===== config.mk =====
export PLATFORM = ihp-sg13g2
export DESIGN_NAME = load_store_unit
export DESIGN_NICKNAME = d
export VERILOG_FILES = /design/src/rtl/load_store_unit.sv
export SDC_FILE = /design/constraint.sdc
export NUM_CORES = 1
export LEC_CHECK = 0
export ABC_AREA = 1
export BUFFER_PORTS_ARGS = -buffer_cell sg13g2_buf_2
export CAP_MARGIN = 15
export CORE_MARGIN = 20
export CORE_UTILIZATION = 50
export CTS_CLUSTER_DIAMETER = 40
export DETAILED_ROUTE_END_ITERATION = 16
export HOLD_SLACK_MARGIN = 0.08
export PLACE_DENSITY = 0.84
export SETUP_SLACK_MARGIN = 0.1
export SYNTH_ARGS = -nofsm -noshare
export SYNTH_HDL_FRONTEND = slang
export SYNTH_SLANG_ARGS = --single-unit

===== constraint.sdc =====
create_clock -name clock -period 1.85 [get_ports clock]
set_input_delay 0.185 -clock clock [delete_from_list [all_inputs] [get_ports clock]]
set_output_delay 0.185 -clock clock [all_outputs]
set_load 0.01 [all_outputs]

===== src/rtl/load_store_unit.sv =====
// Data-memory access stage: one handshaked access per request,
// with store lane formatting, load extraction and bounded wait.
module load_store_unit #(
   parameter int ADDR_W  = 32,
   parameter int TIMEOUT = 16
) (
   input  logic              clock,
   input  logic              reset_n,
   input  logic              req_valid,
   output logic              req_ready,
   input  logic [3:0]        ls_op,
   input  logic [63:0]       addr,
   input  logic [63:0]       store_data,
   input  logic [4:0]        dest_reg,
   output logic              resp_valid,
   output logic [63:0]       resp_data,
   output logic [4:0]        resp_reg,
   output logic              resp_err,
   output logic              busy,
   output logic              mem_req,
   output logic              mem_we,
   output logic [ADDR_W-1:0] mem_addr,
   output logic [7:0]        mem_be,
   output logic [63:0]       mem_wdata,
   input  logic [63:0]       mem_rdata,
   input  logic              mem_ready
);

   localparam logic [1:0] S_IDLE   = 2'd0;
   localparam logic [1:0] S_ACCESS = 2'd1;
   localparam logic [1:0] S_RESP   = 2'd2;

   logic [1:0]  state;
   logic [3:0]  op_q;
   logic [2:0]  lane_q;
   logic [7:0]  cnt;
   logic        misaligned;
   logic [7:0]  be_base;
   logic [63:0] wdata_fmt;
   logic [63:0] shifted;
   logic [63:0] load_fmt;
   logic        timeout_hit;
   logic        unused_addr;

   assign unused_addr = ^addr[63:ADDR_W];

   assign req_ready   = (state == S_IDLE);
   assign busy        = (state != S_IDLE);
   assign resp_valid  = (state == S_RESP);
   assign timeout_hit = (cnt == 8'(TIMEOUT - 1));

   always_comb begin
      misaligned = 1'b0;
      be_base    = 8'h01;
      wdata_fmt  = store_data;
      unique case (ls_op[1:0])
         2'b00: begin
            misaligned = 1'b0;
            be_base    = 8'h01;
            wdata_fmt  = {8{store_data[7:0]}};
         end
         2'b01: begin
            misaligned = addr[0];
            be_base    = 8'h03;
            wdata_fmt  = {4{store_data[15:0]}};
         end
         2'b10: begin
            misaligned = |addr[1:0];
            be_base    = 8'h0F;
            wdata_fmt  = {2{store_data[31:0]}};
         end
         default: begin
            misaligned = |addr[2:0];
            be_base    = 8'hFF;
            wdata_fmt  = store_data;
         end
      endcase
   end

   // Extract the addressed lane, then extend to 64 bits.
   always_comb begin
      shifted  = mem_rdata >> {lane_q, 3'b000};
      load_fmt = shifted;
      unique case (op_q[1:0])
         2'b00:
            load_fmt = op_q[2] ? {{56{shifted[7]}}, shifted[7:0]}
                               : {56'd0, shifted[7:0]};
         2'b01:
            load_fmt = op_q[2] ? {{48{shifted[15]}}, shifted[15:0]}
                               : {48'd0, shifted[15:0]};
         2'b10:
            load_fmt = op_q[2] ? {{32{shifted[31]}}, shifted[31:0]}
                               : {32'd0, shifted[31:0]};
         default:
            load_fmt = shifted;
      endcase
   end

   always_ff @(posedge clock or negedge reset_n) begin
      if (!reset_n) begin
         state     <= S_IDLE;
         op_q      <= 4'd0;
         lane_q    <= 3'd0;
         cnt       <= 8'd0;
         mem_req   <= 1'b0;
         mem_we    <= 1'b0;
         mem_addr  <= '0;
         mem_be    <= 8'd0;
         mem_wdata <= 64'd0;
         resp_data <= 64'd0;
         resp_reg  <= 5'd0;
         resp_err  <= 1'b0;
      end else begin
         unique case (state)
            S_IDLE: begin
               if (req_valid) begin
                  op_q      <= ls_op;
                  lane_q    <= addr[2:0];
                  resp_reg  <= dest_reg;
                  resp_data <= 64'd0;
                  cnt       <= 8'd0;
                  mem_addr  <= {addr[ADDR_W-1:3], 3'b000};
                  mem_be    <= be_base << addr[2:0];
                  mem_wdata <= wdata_fmt;
                  if (misaligned) begin
                     resp_err <= 1'b1;
                     state    <= S_RESP;
                  end else begin
                     resp_err <= 1'b0;
                     mem_we   <= ls_op[3];
                     mem_req  <= 1'b1;
                     state    <= S_ACCESS;
                  end
               end
            end
            S_ACCESS: begin
               if (mem_ready) begin
                  mem_req   <= 1'b0;
                  resp_data <= op_q[3] ? 64'd0 : load_fmt;
                  state     <= S_RESP;
               end else if (timeout_hit) begin
                  mem_req   <= 1'b0;
                  resp_err  <= 1'b1;
                  resp_data <= 64'd0;
                  state     <= S_RESP;
               end else begin
                  cnt <= cnt + 8'd1;
               end
            end
            default: begin
               state <= S_IDLE;
            end
         endcase
      end
   end

endmodule


==> out/qor.csv <==
metric;value;unit
XOR/XNOR Fraction of Synth Area;0;
CTS tree;done;
Seq cells post-synth;190;
Initial Util;0.5175;
Top Registers;mem_wdata (64), resp_data (64), mem_addr (29);
Core Rows;50;
Max VDD drop;0.02798;V
setup_tns;0;ns
DR pass1 iterations;5;
ranking of synthesized cells by area;dfrbpq_1 (49%), nand2_1 (13%), a21oi_1 (5.7%);
WP data required;2.10;ns
vias per inst;6.357;
Hold Path Depth;4;
core area;0.03683;mm²
vias in the first global route;11570;
die span in x;235.3;µm
Overflow after GRT;0;
post-synth top area cell;dfrbpq_1;
Clk pin slew, worst setup/hold paths;0.03;ns
# setup viols final;0;
Clock Latency Late Sink;0.38;ns
Tcrit/Tclk final;0.8854;
synthesis-to-finish area growth;35.08;%
fraction of layout cells with a size suffix above 1;0.2313;
power density cells;708.0;mW/mm²
top-count cell post-synth;nand2_1;
TritonCTS buffer count;49;
initial antenna violation count;0;
Reg2Reg Setup Slack;0.21;ns
Worst setup EP type;flip-flop;
Worst Hold Slack;0.1471;ns
CP max stage cell;dlygate4sd3_1;
critical path class;flip-flop to flip-flop;
All-Layer GR Usage;0.1395;
die span in y;235.3;µm
Syn Area/Cell;14.83;µm²
Compound-Gate Fraction of Synth Area;0.1291;
slew margin rel.;0.8794;
1st-iter DRT viols;998;
top post-synthesis cells by count;nand2_1 (342), dfrbpq_1 (190), a21oi_1 (120), inv_1 (102), o21ai_1 (75);
depth of the CTS H-tree;5;
largest net degree at the start of global routing;17;
post-DP HPWL;43320;µm
Post-Syn Instances;1285;
clk buf depth;3;
total clock sinks;190;
wire length of the first global-routing pass;87490;µm
max-fanout violation count;1;
clk_skew;0.008606;ns
# Max-Cap Violations;0;
CP bufs+invs;5;
antenna cell count;0;
Worst path max stage delay;0.41;ns
Ys Warns;1;
Well Taps;0;
Cell Chain, Critical Path;nor2_2 -> inv_2 -> nor2_2 -> inv_2 -> buf_1 -> buf_2 -> a21oi_1 -> a22oi_1 -> dlygate4sd3_1;
leakage power;914.8;nW
r2r endpoint;mem_wdata[35];
largest family of logic cells by synthesized area;simple AND/OR/NAND/NOR gates;
delay-heaviest family, CP;buffers and inverters;
Max Slew Vio Count;0;
Root Buffer;buf_8;
I/O pins;384;
worst flop-to-flop path startpoint;state[0];
CP Max Fanout;8;
failing checks;max-fanout violations;
status;finished, violations left;
final hold vios;0;
RSZ-0062 raised after global routing;false;
simple-gate share of the synthesized area;0.2421;
worst slew pin tran;0.3025;ns
Vias;11870;
post-synth cell types;30;
Die Area;0.05534;mm²
drt drc;0;
DR WL/cell;32.24;µm
Setup crit start kind;flip-flop;
WHS Endpoint;mem_wdata[44];
HP Class;input port to flip-flop;
NumNets Final;2073;
Mapped Area;0.01906;mm²
sequential area share after synthesis;0.4883;
Synth top area share;0.4883;
FMAX;610.5;MHz
Primary FF master, synth;dfrbpq_1;
GPL Wtd Cong;0.6251;
Final min period;1.638;ns
Worst Reg-to-Reg Cells;9;
Levels on crit path;9;
Total Power;18.23;mW
worst hold start;store_data[12];
Routed Antenna Nets;0;
post-synthesis mux area share;0.05235;
IO Port Bufs;348;
Routed WL;60230;µm
CP arrival;1.89;ns
## area by class of cell
class	instances	area (µm²)
Timing Repair Buffer	630	6207
Tie cell	3	21.77
Clock inverter	2	10.89
Inverter	109	620.5
Clock buffer	49	1504
Multi-Input combinational cell	885	8078
Fill cell	1649	11080
Sequential cell	190	9308
## through the flow
| step | worst slack [ns] | util | cell area, µm² | cells |
|---|---|---|---|---|
| global placement | 0.2726 | 0.6104 | 22480 | 1709 |
| CTS | 0.1607 | 0.6985 | 25730 | 1866 |
| global route | 0.09883 | 0.6991 | 25750 | 1868 |
| detailed placement | 0.2426 | 0.6104 | 22480 | 1709 |
| finish | 0.2119 | 0.6991 | 25750 | 1868 |
| floorplan | 0.7078 | - | 19080 | 1287 |
## worst reg2reg max path, stage delays in order, from the launching register on
cell           delay (ns)
dfrbpq_1             0.20
nor2_2               0.11
inv_2                0.06
nor2_2               0.13
inv_2                0.11
buf_1                0.16
buf_2                0.16
a21oi_1              0.10
a22oi_1              0.09
dlygate4sd3_1        0.41
## cells in the final DEF (no fill, tap or decap)
cell type | synthesis | routed
nor2_1 | 71 | 70
a21o_1 | 8 | 8
a221oi_1 | 16 | 16
buf_16 | 0 | 16
buf_2 | 40 | 358
mux2_1 | 55 | 55
nor3_1 | 26 | 26
nor3_2 | 1 | 1
a22oi_1 | 33 | 33
nand2_1 | 342 | 342
nand2_2 | 9 | 9
nand3b_1 | 1 | 1
dlygate4sd3_1 | 0 | 106
tielo | 1 | 3
inv_2 | 5 | 5
inv_4 | 1 | 1
and3_1 | 5 | 5
nor2b_1 | 5 | 5
buf_1 | 40 | 164
nand3_1 | 51 | 51
nor4_1 | 1 | 1
nand2b_1 | 20 | 20
inv_1 | 102 | 104
inv_8 | 1 | 1
buf_4 | 8 | 1
dfrbpq_1 | 190 | 190
and2_1 | 6 | 6
nand4_1 | 35 | 35
a21oi_1 | 120 | 120
o21ai_1 | 75 | 75
buf_8 | 12 | 34
nor2_2 | 5 | 6
## repair_timing
action,4_1_cts,5_1_grt
setup buffers,0,2
hold buffers,106,0
endpoints found under the setup margin,0,11
gates resized for setup,0,3
hold endpoints to repair,104,0
## power by group
part           switching [mW]  total [mW]  internal [mW]
Clock                    1.33        3.90           2.57
Sequential              0.622        8.07           7.45
Combinational            3.67        6.26           2.59
## cell families after synthesis
group | count (synthesis)
AOI/OAI and AO/OA | 252
muxes | 55
other | 1
DFF | 190
and+or+nand+nor | 578
buffers and inverters | 209
## how the worst max path moves through the flow
| stage | start | end | slack, ns |
|---|---|---|---|
| floorplan | lane_q[0] | resp_data[17] | 0.71 |
| global placement | lane_q[0] | resp_data[11] | 0.27 |
| detailed placement | lane_q[0] | resp_data[20] | 0.24 |
| CTS | state[0] | mem_wdata[35] | 0.16 |
| global route | state[1] | mem_wdata[36] | 0.1 |
| finish | state[0] | mem_wdata[35] | 0.21 |
## routing by layer
metal,track usage,vias to the layer above,routed length (µm)
Metal5,0,-,126
Metal4,0.02047,21,5785
Metal3,0.2024,779,24880
Metal2,0.3543,5505,29440
Metal1,-,5569,-
Power figures use the tool's default switching activity.
